`config.mk`:
```
export PLATFORM = asap7
export DESIGN_NAME = led_sched_flat
export DESIGN_NICKNAME = d
export VERILOG_FILES = /design/src/rtl/led_sched_pkg.sv /design/src/rtl/led_sched_if.sv /design/src/rtl/led_rr_arb.sv /design/src/rtl/led_sched.sv /design/src/flat_wrapper.sv
export SDC_FILE = /design/constraint.sdc
export NUM_CORES = 1
export LEC_CHECK = 0
export BUFFER_PORTS_ARGS = -buffer_cell BUFx2_ASAP7_75t_R
export CAP_MARGIN = 25
export CORE_MARGIN = 1.5
export CORE_UTILIZATION = 64
export CORNER = TC
export CTS_CLUSTER_SIZE = 20
export DETAILED_ROUTE_END_ITERATION = 7
export PLACE_DENSITY = 0.87
export SYNTH_ARGS = -nofsm -noshare
export SYNTH_HDL_FRONTEND = slang
export SYNTH_SLANG_ARGS = --single-unit
```
`constraint.sdc`:
```
# times in ps, capacitances in fF
create_clock -name CLK -period 810 [get_ports CLK]
set_clock_uncertainty 20 [all_clocks]
set_input_delay 0 -clock CLK [delete_from_list [all_inputs] [get_ports CLK]]
set_output_delay 0 -clock CLK [all_outputs]
set_load 5 [all_outputs]
```
`src/rtl/led_sched_pkg.sv`:
```
// led_sched_pkg: shared types and helpers for the LED bank scheduler.
// Holds the FSM state enum, default bank geometry and a one-hot helper.
package led_sched_pkg;

    typedef enum logic [1:0] {
        IDLE = 2'd0,
        SHOW = 2'd1,
        GAP  = 2'd2
    } state_t;

    localparam int LED_NLED  = 5;
    localparam int LED_PWM_W = 2;
    localparam int MAX_REQ   = 8;

    function automatic logic [MAX_REQ-1:0] onehot(input logic [2:0] idx);
        logic [MAX_REQ-1:0] v;
        v      = '0;
        v[idx] = 1'b1;
        return v;
    endfunction

endpackage

```
`src/rtl/led_sched_if.sv`:
```
// led_sched_if: requester-side and LED-side signals of the scheduler.
// master: requesters/pins side (drives REQ*); slave: scheduler (drives GNT, BUSY, LED).
interface led_sched_if
    import led_sched_pkg::*;
#(
    parameter int NREQ  = 4,
    parameter int NLED  = LED_NLED,
    parameter int PWM_W = LED_PWM_W
);
    logic [NREQ-1:0]       REQ;
    logic [NREQ*NLED-1:0]  REQ_PAT;
    logic [NREQ*PWM_W-1:0] REQ_LVL;
    logic [NREQ-1:0]       GNT;
    logic                  BUSY;
    logic [NLED-1:0]       LED;

    modport master (
        output REQ, REQ_PAT, REQ_LVL,
        input  GNT, BUSY, LED
    );

    modport slave (
        input  REQ, REQ_PAT, REQ_LVL,
        output GNT, BUSY, LED
    );
endinterface

```
`src/rtl/led_rr_arb.sv`:
```
// led_rr_arb: combinational round-robin picker.
// Ports: req (request vector), ptr (last winner) -> valid, winner (first set after ptr).
module led_rr_arb #(
    parameter int NREQ  = 4,
    parameter int IDX_W = $clog2(NREQ)
) (
    input  logic [NREQ-1:0]  req,
    input  logic [IDX_W-1:0] ptr,
    output logic             valid,
    output logic [IDX_W-1:0] winner
);
    int               idx;
    logic [IDX_W-1:0] idx_w;

    always_comb begin
        valid  = 1'b0;
        winner = '0;
        idx    = 0;
        idx_w  = '0;
        // Scan ptr+1 .. ptr+NREQ so the previous winner is considered last.
        for (int k = 1; k <= NREQ; k++) begin
            idx   = (int'(ptr) + k) % NREQ;
            idx_w = IDX_W'(idx);
            if (!valid && req[idx_w]) begin
                valid  = 1'b1;
                winner = idx_w;
            end
        end
    end
endmodule

```
`src/rtl/led_sched.sv`:
```
// led_sched: time-shares an LED bank between NREQ requesters (round-robin,
// minimum hold, blank gap, PWM brightness). Ports: CLK, RST_N (sync, active
// low), bus (led_sched_if.slave). Optional macro LED_SCHED_PREEMPT_EN lets
// requester 0 take the bank mid-SHOW without a gap.
module led_sched
    import led_sched_pkg::*;
#(
    parameter int NREQ     = 4,
    parameter int NLED     = LED_NLED,
    parameter int PWM_W    = LED_PWM_W,
    parameter int HOLD_CYC = 4194304,
    parameter int GAP_CYC  = 131072
) (
    input logic        CLK,
    input logic        RST_N,
    led_sched_if.slave bus
);
    localparam int IDX_W  = $clog2(NREQ);
    localparam int HOLD_W = (HOLD_CYC > 1) ? $clog2(HOLD_CYC) : 1;
    localparam int GAP_W  = (GAP_CYC > 1) ? $clog2(GAP_CYC) : 1;
    localparam logic [HOLD_W-1:0] HOLD_LD = HOLD_W'(HOLD_CYC - 1);
    localparam logic [GAP_W-1:0]  GAP_LD  = GAP_W'(GAP_CYC - 1);

    state_t             state_q, state_d;
    logic [IDX_W-1:0]   owner_q, owner_d;
    logic [IDX_W-1:0]   ptr_q, ptr_d;
    logic [HOLD_W-1:0]  hold_q, hold_d;
    logic [GAP_W-1:0]   gap_q, gap_d;
    logic [PWM_W-1:0]   pwm_q, pwm_d;
    logic [NLED-1:0]    pat_q, pat_d;
    logic [PWM_W-1:0]   lvl_q, lvl_d;
    logic [NREQ-1:0]    gnt_q, gnt_d;
    logic               busy_q, busy_d;
    logic [NLED-1:0]    led_q, led_d;

    logic               arb_valid;
    logic [IDX_W-1:0]   arb_win;
    logic [MAX_REQ-1:0] own_oh, nxt_oh;
    logic               others;
    logic               preempt;
    logic [NLED-1:0]    lit;

    led_rr_arb #(
        .NREQ  (NREQ),
        .IDX_W (IDX_W)
    ) u_arb (
        .req    (bus.REQ),
        .ptr    (ptr_q),
        .valid  (arb_valid),
        .winner (arb_win)
    );

    always_comb begin
        state_d = state_q;
        owner_d = owner_q;
        ptr_d   = ptr_q;
        hold_d  = hold_q;
        gap_d   = gap_q;
        pat_d   = pat_q;
        lvl_d   = lvl_q;
        led_d   = '0;
        pwm_d   = pwm_q + PWM_W'(1);

        own_oh = onehot(3'(owner_q));
        others = |(bus.REQ & ~own_oh[NREQ-1:0]);
        lit    = pat_q & {NLED{pwm_q <= lvl_q}};
`ifdef LED_SCHED_PREEMPT_EN
        preempt = bus.REQ[0] && (owner_q != '0);
`else
        preempt = 1'b0;
`endif

        unique case (state_q)
            IDLE: begin
                if (arb_valid) begin
                    state_d = SHOW;
                    owner_d = arb_win;
                    ptr_d   = arb_win;
                    hold_d  = HOLD_LD;
                    pat_d   = bus.REQ_PAT[int'(arb_win)*NLED +: NLED];
                    lvl_d   = bus.REQ_LVL[int'(arb_win)*PWM_W +: PWM_W];
                end
            end
            SHOW: begin
                led_d = lit;
                if (preempt) begin
                    // Direct hand-over to requester 0, no blank gap.
                    owner_d = '0;
                    ptr_d   = '0;
                    hold_d  = HOLD_LD;
                    pat_d   = bus.REQ_PAT[NLED-1:0];
                    lvl_d   = bus.REQ_LVL[PWM_W-1:0];
                end else if (!bus.REQ[owner_q] ||
                             (hold_q == '0 && others)) begin
                    state_d = GAP;
                    gap_d   = GAP_LD;
                    led_d   = '0;
                end else if (hold_q != '0) begin
                    hold_d = hold_q - HOLD_W'(1);
                end else begin
                    // Sole requester at expiry: extend, snapshot kept.
                    hold_d = HOLD_LD;
                end
            end
            GAP: begin
                if (gap_q == '0) begin
                    state_d = IDLE;
                end else begin
                    gap_d = gap_q - GAP_W'(1);
                end
            end
            default: state_d = IDLE;
        endcase

        nxt_oh = onehot(3'(owner_d));
        gnt_d  = (state_d == SHOW) ? nxt_oh[NREQ-1:0] : '0;
        busy_d = (state_d != IDLE);
    end

    always_ff @(posedge CLK) begin
        if (!RST_N) begin
            state_q <= IDLE;
            owner_q <= '0;
            ptr_q   <= IDX_W'(NREQ - 1);
            hold_q  <= '0;
            gap_q   <= '0;
            pwm_q   <= '0;
            pat_q   <= '0;
            lvl_q   <= '0;
            gnt_q   <= '0;
            busy_q  <= 1'b0;
            led_q   <= '0;
        end else begin
            state_q <= state_d;
            owner_q <= owner_d;
            ptr_q   <= ptr_d;
            hold_q  <= hold_d;
            gap_q   <= gap_d;
            pwm_q   <= pwm_d;
            pat_q   <= pat_d;
            lvl_q   <= lvl_d;
            gnt_q   <= gnt_d;
            busy_q  <= busy_d;
            led_q   <= led_d;
        end
    end

    assign bus.GNT  = gnt_q;
    assign bus.BUSY = busy_q;
    assign bus.LED  = led_q;
endmodule

```
`src/flat_wrapper.sv`:
```
// flat-port wrapper written by rule: the top's interface ports become plain ports
module led_sched_flat import led_sched_pkg::*;
#(
    parameter int NREQ     = 4,
    parameter int NLED     = LED_NLED,
    parameter int PWM_W    = LED_PWM_W,
    parameter int HOLD_CYC = 4194304,
    parameter int GAP_CYC  = 131072
)
  (CLK, RST_N, bus_REQ, bus_REQ_PAT, bus_REQ_LVL, bus_GNT, bus_BUSY, bus_LED);
  led_sched_if #(.NREQ(NREQ), .NLED(NLED), .PWM_W(PWM_W)) bus_i ();
  input logic CLK;
  input logic RST_N;
  input wire logic [$bits(bus_i.REQ)-1:0] bus_REQ;
  input wire logic [$bits(bus_i.REQ_PAT)-1:0] bus_REQ_PAT;
  input wire logic [$bits(bus_i.REQ_LVL)-1:0] bus_REQ_LVL;
  output wire logic [$bits(bus_i.GNT)-1:0] bus_GNT;
  output wire logic [$bits(bus_i.BUSY)-1:0] bus_BUSY;
  output wire logic [$bits(bus_i.LED)-1:0] bus_LED;
  assign bus_i.REQ = bus_REQ;
  assign bus_i.REQ_PAT = bus_REQ_PAT;
  assign bus_i.REQ_LVL = bus_REQ_LVL;
  assign bus_GNT = bus_i.GNT;
  assign bus_BUSY = bus_i.BUSY;
  assign bus_LED = bus_i.LED;
  led_sched #(.NREQ(NREQ), .NLED(NLED), .PWM_W(PWM_W), .HOLD_CYC(HOLD_CYC), .GAP_CYC(GAP_CYC)) u_core (.CLK(CLK), .RST_N(RST_N), .bus(bus_i));
endmodule
```
### Word-level counts from Yosys, hierarchy flattened

Cells that the tools add are included.

| word-level totals | value |
|---|---|
| flip-flop bits (word level) | 64 |
| input bits | 34 |
| output and inout port bits | 10 |

| cells by class | value |
|---|---|
| add/subtract/negate cells | 7 |
| multipliers | 1 |
| $lt $le $gt $ge | 10 |
| eq/ne operators | 7 |
| shift operators | 2 |
| muxes and demuxes | 35 |
| bitwise logic cells | 5 |
| reductions and logical operators | 24 |

Operators by type and width:

| cell | count |
|---|---|
| $mux 22 | 3 |
| $pmux 22 s2 | 1 |
| $mux 17 | 2 |
| $pmux 17 s2 | 1 |
| $shiftx 20x32->5 | 1 |
| $logic_not 22->1 | 1 |
| $reduce_bool 22->1 | 1 |
| $sub 22x1->22 const B | 1 |
| $mux 2 | 9 |
| $logic_not 17->1 | 1 |
| $sub 17x1->17 const B | 1 |
| $lt 2x3->1 const B | 5 |
| $mux 1 | 11 |
| $bmux 1 s2 | 5 |
| $lt 2x4->1 const B | 2 |
| $shiftx 8x4->2 | 1 |
| $add 2x1->2 const B | 3 |
| $logic_and 1x1->1 | 6 |
| $pmux 2 s3 | 1 |
| $reduce_and 3->1 | 2 |
| $reduce_bool 2->1 | 3 |
| $and 5x5->5 | 1 |
| $mul 2x3->5 const B | 1 |
| $add 2x2->2 const B | 2 |
| other kinds (16) | 26 |

### Depth between registers and ports, before layout

Gate-level depths: netlist of run 1.

| depth | value |
|---|---|
| word-level depth | 19 |
| mapped depth | 9 |
| mapped depth without buffers | 6 |

### Modules after synthesis

From an unflattened synthesis of run 1, not the netlist that was laid out.

| unflattened totals | value |
|---|---|
| cell total of the unflattened synthesis | 456 |
| area, all modules | 53.727 um^2 |

Modules (own cells, without submodules):

| module | times used | cells an instance | area an instance (um^2) | seq. area each (um^2) |
|---|---|---|---|---|
| led_sched | 1 | 440 | 52.430 | 18.662 |
| led_rr_arb | 1 | 16 | 1.298 | 0.000 |

### Worst setup path before layout of run 1

No wires, ideal clock.

| path | value |
|---|---|
| path type | register to register |
| start point | reg u_core.hold_q[0] |
| end point | reg u_core.hold_q[7] |
| arrival | 337.9 ps |
| slack | 431.7 ps |
| stages on the path, launching flop included | 9 |
| buffers on the path | 2 |
| period minus slack after synthesis | 378.3 ps |
| cells stage by stage | DFFHQNx1 > AND4x2 > AND5x2 > AND5x2 > AO211x2 > BUFx6f > BUFx12f > OR3x1 > AND4x2 |

| on the way | value |
|---|---|
| longest elaborated chain between the ends | 5 |
| elaborated cells on any way between the ends | 10 |

RTL lines:

| element | line | text |
|---|---|---|
| start, declared | led_sched.sv:27 | `logic [HOLD_W-1:0] hold_q, hold_d;` |
| start signal, assigned | led_sched.sv:137 | `hold_q <= hold_d;` |
| branches (longest 5 deep; another with $sub 22x1->22) | n/a |  |

Parallel ways; which one is timed is not known. The select of a mux whose other input is x is not followed.
A chain may end at the register's enable or synchronous reset.

### Final worst setup path of run 1

| path | value |
|---|---|
| start point | reg u_core.hold_q[0] |
| end point | reg u_core.hold_q[15] |

Same word-level chain as after synthesis.

==> qor.yml, run 1 <==
run_status:
  status: "completed"
clocking:
  cts_buffer_depth: 2
  tritoncts: "built"
  clk_pin_slew_ps: 39
  ctsResizeCount: 0
  cts_sinks: 64
  htreeDepth: 3
  cts_buffers: 9
  root_buffer: "BUFx2"
  clk_latency_ps: 67
detailed_routing:
  drt_iter0_drc: 133
  wl_m4_um: 101
  drcViolationCount: 0
  wl_per_cell_um: 1.84
  drtPass1Iterations: 4
  wirelength_um: 1110
  ant_nets: 0
  vias_per_cell: 7.18
  wl_m3_um: 564
  vias: 4335
  wl_m2_um: 394
floorplan:
  ios: 44
  rows: 33
  fp.dieArea_um2: 150
  die_h_um: 12.2
  coreArea_um2: 82.3
  start_util_pct: 66.5
  die_w_um: 12.2
global_routing:
  track_usage_pct: 9.10
  grt_first_pass_wirelength_um: 1820
  grt_pass1_vias: 4104
  gr-total-overflow: 0
  grt_max_degree: 63
sta:
  rsz0062_at_grt: "no"
  fin_crit_ps: 439
  setup_viol: 0
  hold_viol_final: 0
  hold_ws_ps: 5.87
  max_slew_margin_pct: 34.3
  clock.fmax_ghz: 2.28
  tns_ps: 0
  drv_slew: 0
  period_share_pct: 54.2
  worst_slew_pin_slew_ps: 210
power:
  cellPowerDensity_nw_per_um2: 6310
  vdd_drop_max_mv: 2.34
  p_leak_nw: 51.4
setup_path:
  start_kind: "flop"
  cp_data_required_time_ps: 851
  cpMostUsedCell: "AND5x2"
  r2r_start: "u_core.hold_q[0]"
  reg2reg_to: "u_core.hold_q[15]"
  rr_worst_depth: 6
  critPathBufInv: 0
  arrival_ps: 480
  crit_family: "simple AND/OR/NAND/NOR gates"
  critPathMaxFanout: 29
  end_kind: "flop"
  reg2reg_slack_ps: 371
  criticalPathCategory: "reg -> reg"
  critPathMaxStageDelay_ps: 76
  cp_cell_sequence: "AND4x2 -> AND5x2 -> AND5x2 -> AO211x2 -> NAND2x2 -> OA211x2"
  crit_slowest_cell: "DFFHQNx1"
cells_and_area:
  drive_gt1_share_pct: 37.0
  fin_util_pct: 75.5
  num-nets-final: 567
  fin_cells: 604
  layout_common_cells: "BUFx2 (85), INVx1 (78), DFFHQNx1 (64)"
  syn2layout_area_growth_pct: 13.5
  antenna_cells: 0
  final_common_cell: "BUFx2"
synth:
  ys_types: 35
  synthCells: 468
  synthArstFlopShare_pct: 0
  ys_warn_count: 1
  ys_ff_latch: 64
  synth_area_per_cell_um2: 0.117
  yosysSeqAreaShare_pct: 34.1
  syn_area_um2: 54.7
  synth_top_flop_cell: "DFFHQNx1"
  syn_nets: 502
min_path:
  hold_end: "u_core.lvl_q[0]"
  hold_start: "bus_REQ_LVL[4]"
  whs_path_depth: 6
  hold_path_class: "in -> reg"
placement:
  place_hpwl_um: 739
  gp_congestion: 0.545
  dp.cells: 555
  port_buffers: 43
flow_run:
  maxCapViolCount: 0
==> sequential cells by signal, indices dropped and copies added, names as in the netlist <==
register	flops
u_core.state_q	2
u_core.bus.GNT	4
u_core.lvl_q	2
u_core.owner_q	2
u_core.pat_q	5
u_core.bus.LED	5
u_core.pwm_q	2
u_core.bus.BUSY	1
u_core.ptr_q	2
u_core.gap_q	17
u_core.hold_q	22
==> per-stage QoR <==
| stage | cell area, um2 | power, mW | setup WS [ps] |
|---|---|---|---|
| after floorplan | 54.7 | 0.303 | 432 |
| after global placement | 57.8 | 0.314 | 392 |
| after detailed placement | 57.8 | 0.317 | 383 |
| after CTS | 62.1 | 0.389 | 374 |
| after global routing | 62.1 | 0.404 | 358 |
| final | 62.1 | 0.392 | 371 |
==> worst max-delay path by stage <==
stage / cells past startpoint / from / end
after floorplan: 8 / u_core.hold_q[0] / u_core.hold_q[7]
after global placement: 6 / u_core.hold_q[0] / u_core.hold_q[15]
after detailed placement: 6 / u_core.hold_q[0] / u_core.hold_q[21]
after CTS: 6 / u_core.hold_q[0] / u_core.hold_q[15]
after global routing: 6 / u_core.hold_q[0] / u_core.hold_q[15]
final: 6 / u_core.hold_q[0] / u_core.hold_q[15]
==> worst reg2reg max path: cells and delay by family (launching register included) <==
kind	cells	stage delay, ps
AND/OR/NAND/NOR	4	215
AO/OA/AOI/OAI	2	124
flip-flops	1	76
==> timing repair <==
action	in CTS	in global routing
hold endpoints to repair	11	0
setup buffers	0	0
hold buffers	33	0
==> layout make-up <==
cell class | instances | area [um2]
inverters | 78 | 3.41
multi-input cells | 304 | 30.7
clock buffers | 10 | 1.09
fillers | 397 | 20.1
repair buffers | 76 | 5.54
well taps | 66 | 1.92
clock inverters | 6 | 0.802
flip-flops and latches | 64 | 18.7
==> report_power, final <==
part | total [mW] | switching [mW] | internal [mW]
sequential | 0.157 | 0.0258 | 0.131
clock | 0.0686 | 0.0407 | 0.0279
combinational | 0.167 | 0.0846 | 0.0821
==> metal layers <==
layer | share of wire, % | global-route usage, %
M3 | 51 | 19.1
M4 | 9.1 | 2.71
M6 | 0 | 0
M7 | 0 | 0
M5 | 4.7 | 2.90
M2 | 35 | 19.4
==> cells by family (layout without fill, tap and decap cells) <==
family | after synthesis | count (layout) | synth area share [%]
XOR/XNOR | 4 | 4 | 1.17
AO/OA/AOI/OAI | 112 | 112 | 22.5
flip-flops | 64 | 64 | 34.1
buffers and inverters | 100 | 170 | 9.80
AND/OR/NAND/NOR | 187 | 187 | 32.2
adder cells (fa/ha/maj) | 1 | 1 | 0.240
==> synthesized netlist by cell type (all sizes together), types with 4 or more instances <==
library cell,count,area (um2)
AND2,29,2.54
AND3,51,4.46
AND4,19,2.00
AND5,6,1.05
AO21,31,2.71
AOI21,5,0.583
BUF,22,1.95
DFFHQN,64,18.7
INV,78,3.41
NAND2,18,1.63
NOR2,11,0.962
OA21,30,3.06
OA211,28,3.27
OAI21,4,0.467
OR2,6,0.525
OR3,35,3.08
OR4,7,0.714
Note: power is estimated with default switching activity, not from simulation.
==> inputs of run 2 (changes only) <==
--- a/config.mk
+++ b/config.mk
@@ -5,14 +5,15 @@
 export SDC_FILE = /design/constraint.sdc
 export NUM_CORES = 1
 export LEC_CHECK = 0
+export ABC_AREA = 1
 export BUFFER_PORTS_ARGS = -buffer_cell BUFx2_ASAP7_75t_R
 export CAP_MARGIN = 25
 export CORE_MARGIN = 1.5
-export CORE_UTILIZATION = 64
+export CORE_UTILIZATION = 60
 export CORNER = TC
 export CTS_CLUSTER_SIZE = 20
 export DETAILED_ROUTE_END_ITERATION = 7
-export PLACE_DENSITY = 0.87
+export PLACE_DENSITY = 0.82
 export SYNTH_ARGS = -nofsm -noshare
 export SYNTH_HDL_FRONTEND = slang
 export SYNTH_SLANG_ARGS = --single-unit
==> constraint.sdc (replaced) <==
# times in ps, capacitances in fF
create_clock -name CLK -period 420 [get_ports CLK]
set_clock_uncertainty 20 [all_clocks]
set_input_delay 0 -clock CLK [delete_from_list [all_inputs] [get_ports CLK]]
set_output_delay 0 -clock CLK [all_outputs]
set_load 5 [all_outputs]
==> run 2 against run 1 <==
Against the previous run: sequential power rose to 2.6 times the previous value; utilization up 0.79 points; cell count up 17%; non-clock buffer count up 75; via count up 8.0%; power rose to 3.7 times the previous value; largest power group unchanged.
==> qor.yml, run 2 <==
run_status:
  status: "completed"
synth:
  synth.most_common_cell: "AOI21x1"
  ys_types: 30
  synth_top_area_cell: "DFFHQNx1"
  synth_common_cells: "AOI21x1 (67), DFFHQNx1 (64), NAND2x1 (50)"
  syn_area_um2: 60.2
  ys_warn_count: 1
  syn_nets: 519
  yosys.area.top_type_share_pct: 31.0
  synthCells: 485
  synthArstFlopShare_pct: 0
  ys_top_cells_by_area: "DFFHQNx1 (31%), AOI21x1 (13%), NAND2x1 (7.3%), AO21x1 (6.5%), NOR2x1 (6.4%)"
  synth_area_per_cell_um2: 0.124
  ys_ff_latch: 64
  yosysSeqAreaShare_pct: 31.0
  synth_top_flop_cell: "DFFHQNx1"
clocking:
  root_buffer: "BUFx2"
  cts_buffers: 9
  tritoncts: "built"
  cts_buffer_depth: 2
  clk_latency_ps: 66
  htreeDepth: 3
  cts_sinks: 64
  clk_pin_slew_ps: 39
setup_path:
  cp_data_required_time_ps: 454
  crit_family: "simple AND/OR/NAND/NOR gates"
  reg2reg_to: "u_core.lvl_q[0]"
  start_kind: "flop"
  r2r_start: "u_core.ptr_q[0]"
  critPathMaxFanout: 13
  cp_cell_sequence: "BUFx3 -> NAND2x1 -> INVx1 -> NOR2x1 -> NAND2x1 -> NAND2x2 -> NAND2x2 -> OAI21x1 -> BUFx4f -> NAND2x1 -> BUFx2 -> AOI21x1 -> NOR2x1 -> AOI21x1"
  critPathMaxStageDelay_ps: 89
  critPathBufInv: 4
  crit_slowest_cell: "DFFHQNx2"
  arrival_ps: 438
  criticalPathCategory: "reg -> reg"
  cpMostUsedCell: "NAND2x1"
  cp.depth: 14
  rr_worst_depth: 14
  crit_start: "u_core.ptr_q[0]"
  reg2reg_slack_ps: 16
  crit_path_end: "u_core.lvl_q[0]"
  end_kind: "flop"
floorplan:
  die_w_um: 13.0
  fp.dieArea_um2: 169
  ios: 44
  coreArea_um2: 97.1
  die_h_um: 13.0
  rows: 36
  start_util_pct: 62.0
detailed_routing:
  wl_m2_um: 449
  drtPass1Iterations: 4
  wl_per_cell_um: 1.82
  vias_per_cell: 6.64
  wl_m3_um: 691
  ant_nets: 0
  vias: 4680
  wl_m4_um: 83
  drt_iter0_drc: 91
  wirelength_um: 1290
  drcViolationCount: 0
placement:
  port_buffers: 43
  place_hpwl_um: 740
  gp_congestion: 0.539
global_routing:
  grt_pass1_vias: 4504
  grt_first_pass_wirelength_um: 2110
  grt_max_degree: 42
  gr-total-overflow: 0
  track_usage_pct: 9.68
cells_and_area:
  syn2layout_area_growth_pct: 23.1
  antenna_cells: 0
  fill_cells: 438
  num-nets-final: 662
  regMostFlops: "u_core.hold_q"
  layout_common_cells: "BUFx2 (149), AOI21x1 (67), DFFHQNx1 (63)"
  drive_gt1_share_pct: 39.7
  reg_top3: "u_core.hold_q x22, u_core.gap_q x17"
  final_common_cell: "BUFx2"
  largest_register_ffs: 22
power:
  total_power_mw: 1.47
  cellPowerDensity_nw_per_um2: 19800
  vdd_drop_max_mv: 8.35
  p_leak_nw: 59.6
sta:
  max_slew_margin_pct: 62.7
  fin_crit_ps: 404
  drv_slew: 0
  setup_viol: 0
  clock.fmax_ghz: 2.47
  period_share_pct: 96.3
  tns_ps: 0
  worst_slew_pin_slew_ps: 119
  hold_viol_final: 0
flow_run:
  maxCapViolCount: 0
min_path:
  hold_path_class: "in -> reg"
## run 2: cell families (layout without fill, tap and decap cells)
kind of cell | Yosys count | count (layout) | synth area share (%)
and+or+nand+nor | 183 | 183 | 29.5
AOI/OAI and AO/OA | 148 | 148 | 26.4
buffers and inverters | 67 | 215 | 6.95
DFF | 64 | 64 | 31.0
xor gates and xnor gates | 23 | 23 | 6.13
## run 2: timing repair
item,4_1_cts,5_1_grt
gates resized for setup,0,2
setup buffers,0,2
endpoints found under the hold margin,25,0
setup endpoints to repair,0,7
hold buffers,97,0
## run 2: worst min path at each step
stage / from / end / slack [ps] / cells after the start
global placement: bus_REQ_LVL[2] / u_core.lvl_q[0] / 21 / 5
global route: bus_REQ_PAT[19] / u_core.pat_q[4] / 0.2 / 7
CTS: bus_REQ_PAT[18] / u_core.pat_q[3] / 0.09 / 7
detailed placement: bus_REQ_PAT[7] / u_core.pat_q[2] / 22 / 5
finish: bus_REQ_PAT[4] / u_core.pat_q[4] / 3 / 8
floorplan: bus_REQ_LVL[2] / u_core.lvl_q[0] / 1 / 4
## run 2: worst reg2reg max path: stages, from the launching register on
cell and delay (ps):
DFFHQNx2 89, BUFx3 35, NAND2x1 13, INVx1 14, NOR2x1 14, NAND2x1 18
NAND2x2 22, NAND2x2 24, OAI21x1 21, BUFx4f 34, NAND2x1 16, BUFx2 22
AOI21x1 15, NOR2x1 19, AOI21x1 16
## run 2: final cells by class
cell class,instances,area (um2),area share [%]
multi-input cells,354,37.4,50.4
flip-flops and latches,64,18.7,25.2
repair buffers,151,11.3,15.2
clock buffers,14,2.29,3.09
inverters,48,2.23,3.01
well taps,72,2.10,2.83
clock inverters,2,0.204,0.275
## run 2: per-stage QoR
step | instance area (um2) | util, % | worst slack, ps | instances | hold slack, ps
after CTS | 73.9 | 76.1 | 5.41 | 703 | 0.0856
after global routing | 74.1 | 76.3 | -0.480 | 705 | 0.189
after floorplan | 60.2 | - | 64.9 | 485 | 1.28
final | 74.1 | 76.3 | 15.7 | 705 | 3.01
after detailed placement | 64.3 | 66.2 | 31.8 | 590 | 21.8
after global placement | 64.3 | 66.2 | 39.0 | 590 | 21.2
## run 2: power breakdown
group / total (mW) / switching, mW / internal, mW / leakage [nW]
Clock: 0.183 / 0.0739 / 0.109 / 3.46
Sequential: 0.410 / 0.0917 / 0.318 / 14.5
Combinational: 0.873 / 0.491 / 0.381 / 41.6
Total: 1.47 / 0.657 / 0.809 / 59.6
## run 2: layer usage
metal	vias up	track usage, %	share of wire [%]
M1	1875	-	-
M2	2524	19.5	35
M3	231	21.5	54
M4	50	2.05	6.5
M5	0	3.60	4.8
M6	0	0	0
M7	-	0	0
==> inputs of run 3 (changes only) <==
--- a/config.mk
+++ b/config.mk
@@ -6,7 +6,7 @@
 export NUM_CORES = 1
 export LEC_CHECK = 0
 export ABC_AREA = 1
-export BUFFER_PORTS_ARGS = -buffer_cell BUFx2_ASAP7_75t_R
+export BUFFER_PORTS_ARGS = -buffer_cell BUFx3_ASAP7_75t_R
 export CAP_MARGIN = 25
 export CORE_MARGIN = 1.5
 export CORE_UTILIZATION = 60
@@ -14,6 +14,7 @@
 export CTS_CLUSTER_SIZE = 20
 export DETAILED_ROUTE_END_ITERATION = 7
 export PLACE_DENSITY = 0.82
+export REMOVE_ABC_BUFFERS = 1
 export SYNTH_ARGS = -nofsm -noshare
 export SYNTH_HDL_FRONTEND = slang
 export SYNTH_SLANG_ARGS = --single-unit
==> run 3 against run 2 <==
Against the previous run: largest power group unchanged; wire length shrank 5.0%; register-to-register slack lost 4 ps; sequential share of layout area grew 0.33 points; critical path depth is the same.
==> qor.yml, run 3 (synthesis gave the netlist of run 2 again) <==
cells_and_area:
  seqCellArea_um2: 18.7
  final_common_cell: "BUFx2"
  reg_top3: "u_core.hold_q x22, u_core.gap_q x17"
  layout_common_cells: "BUFx2 (97), AOI21x1 (67), DFFHQNx1 (64)"
  syn2layout_area_growth_pct: 21.4
  fin_cells: 693
  fill_cells: 439
  antenna_cells: 0
  regMostFlops: "u_core.hold_q"
  multiInputGateArea_um2: 37.4
  drive_gt1_share_pct: 38.3
  fin_util_pct: 75.3
  num-nets-final: 650
  largest_register_ffs: 22
  fin_area_um2: 73.1
global_routing:
  grt_first_pass_wirelength_um: 2040
  gr-total-overflow: 0
  grt_pass1_vias: 4418
  track_usage_pct: 9.26
  grt_max_degree: 42
clocking:
  cts_sinks: 64
  root_buffer: "BUFx2"
  htreeDepth: 3
  cts_buffer_depth: 2
  cts_buffers: 9
  clk_latency_ps: 63
  tritoncts: "built"
  clk_pin_slew_ps: 34
  ctsResizeCount: 0
detailed_routing:
  wl_m3_um: 637
  vias: 4557
  wl_m2_um: 443
  wirelength_um: 1220
  vias_per_cell: 6.58
  wl_m4_um: 101
  wl_per_cell_um: 1.76
  drcViolationCount: 0
  drt_iter0_drc: 114
  ant_nets: 0
  topRoutingLayerUsed: "M5"
  drtPass1Iterations: 4
placement:
  place_hpwl_um: 770
  dp.cells: 589
  gp_congestion: 0.537
  port_buffers: 43
  placed_cell_area_um2: 64.8
  post-place-ws_ps: 46.9
sta:
  setup_viol: 0
  period_share_pct: 97.3
  clock.fmax_ghz: 2.45
  rsz0062_at_grt: "no"
  fin_ws_ps: 11.3
  drv_slew: 0
  max_slew_margin_pct: 64.6
  worst_slew_pin_slew_ps: 113
  hold_viol_final: 0
  tns_ps: 0
  fin_crit_ps: 409
  hold_ws_ps: 5.20
setup_path:
  criticalPathCategory: "reg -> reg"
  start_kind: "flop"
  critPathMaxFanout: 12
  end_kind: "flop"
  cp_data_required_time_ps: 462
  arrival_ps: 450
floorplan:
  start_util_pct: 62.0
  die_w_um: 13.0
  die_h_um: 13.0
  ios: 44
  coreArea_um2: 97.1
  fp.dieArea_um2: 169
  rows: 36
power:
  vdd_drop_max_mv: 6.73
  cellPowerDensity_nw_per_um2: 19600
  p_leak_nw: 59.2
  total_power_mw: 1.44
flow_run:
  maxCapViolCount: 0
min_path:
  hold_path_class: "in -> reg"
run_status:
  status: "completed"
-- run 3: cell types whose count changed in the layout (fill, tap and decap cells not counted), sizes merged --
cell	before	now
BUF	165	153
-- run 3: final timing paths --
path | start | endpoint | slack [ps] | depth (start not counted)
setup / recovery | u_core.ptr_q[0] | u_core.pat_q[0] | 11 | 14
hold / removal | bus_REQ_PAT[9] | u_core.pat_q[4] | 5 | 7
setup reg to reg | u_core.ptr_q[0] | u_core.pat_q[0] | 11 | 14
hold reg to reg | u_core.pat_q[0] | u_core.bus.LED[0] | 29 | 1
-- run 3: power breakdown --
group	internal, mW	leakage, nW	switching (mW)
Sequential	0.318	14.5	0.0893
Combinational	0.396	42.4	0.491
Clock	0.0738	2.35	0.0689
Total	0.787	59.2	0.649
-- run 3: worst max-delay path, cell delays in order (launching register included) --
cell	delay, ps
DFFHQNx1	71
BUFx3	37
XOR2x2	45
INVx2	15
NAND2x1	22
NAND2x1	18
NOR2x1	15
NAND2x1	14
NAND2x1	19
BUFx3	37
NOR2x1	22
AOI21x1	15
BUFx2	22
AOI21x1	9
BUFx2	19
-- run 3: timing repair --
| action | 4_1_cts | 5_1_grt |
|---|---|---|
| setup buffers | 0 | 1 |
| hold endpoints to repair | 25 | 0 |
| setup endpoints to repair | 0 | 7 |
| hold buffers | 87 | 0 |
-- run 3: cell type report --
| type | instances | share of cell area, % |
|---|---|---|
| Timing Repair Buffer | 139 | 14.9 |
| Sequential cell | 64 | 25.5 |
| Clock inverter | 2 | 0.239 |
| Multi-Input combinational cell | 354 | 51.1 |
| Inverter | 48 | 3.05 |
| Tap cell | 72 | 2.87 |
| Clock buffer | 14 | 2.31 |
-- run 3: per-layer routing --
layer  track usage [%]  vias to the layer above
M1                   -                     1851
M2                19.1                     2465
M3                19.9                      204
M4                3.03                       37
M5                2.87                        0
M6                   0                        0
M7                   0                        -
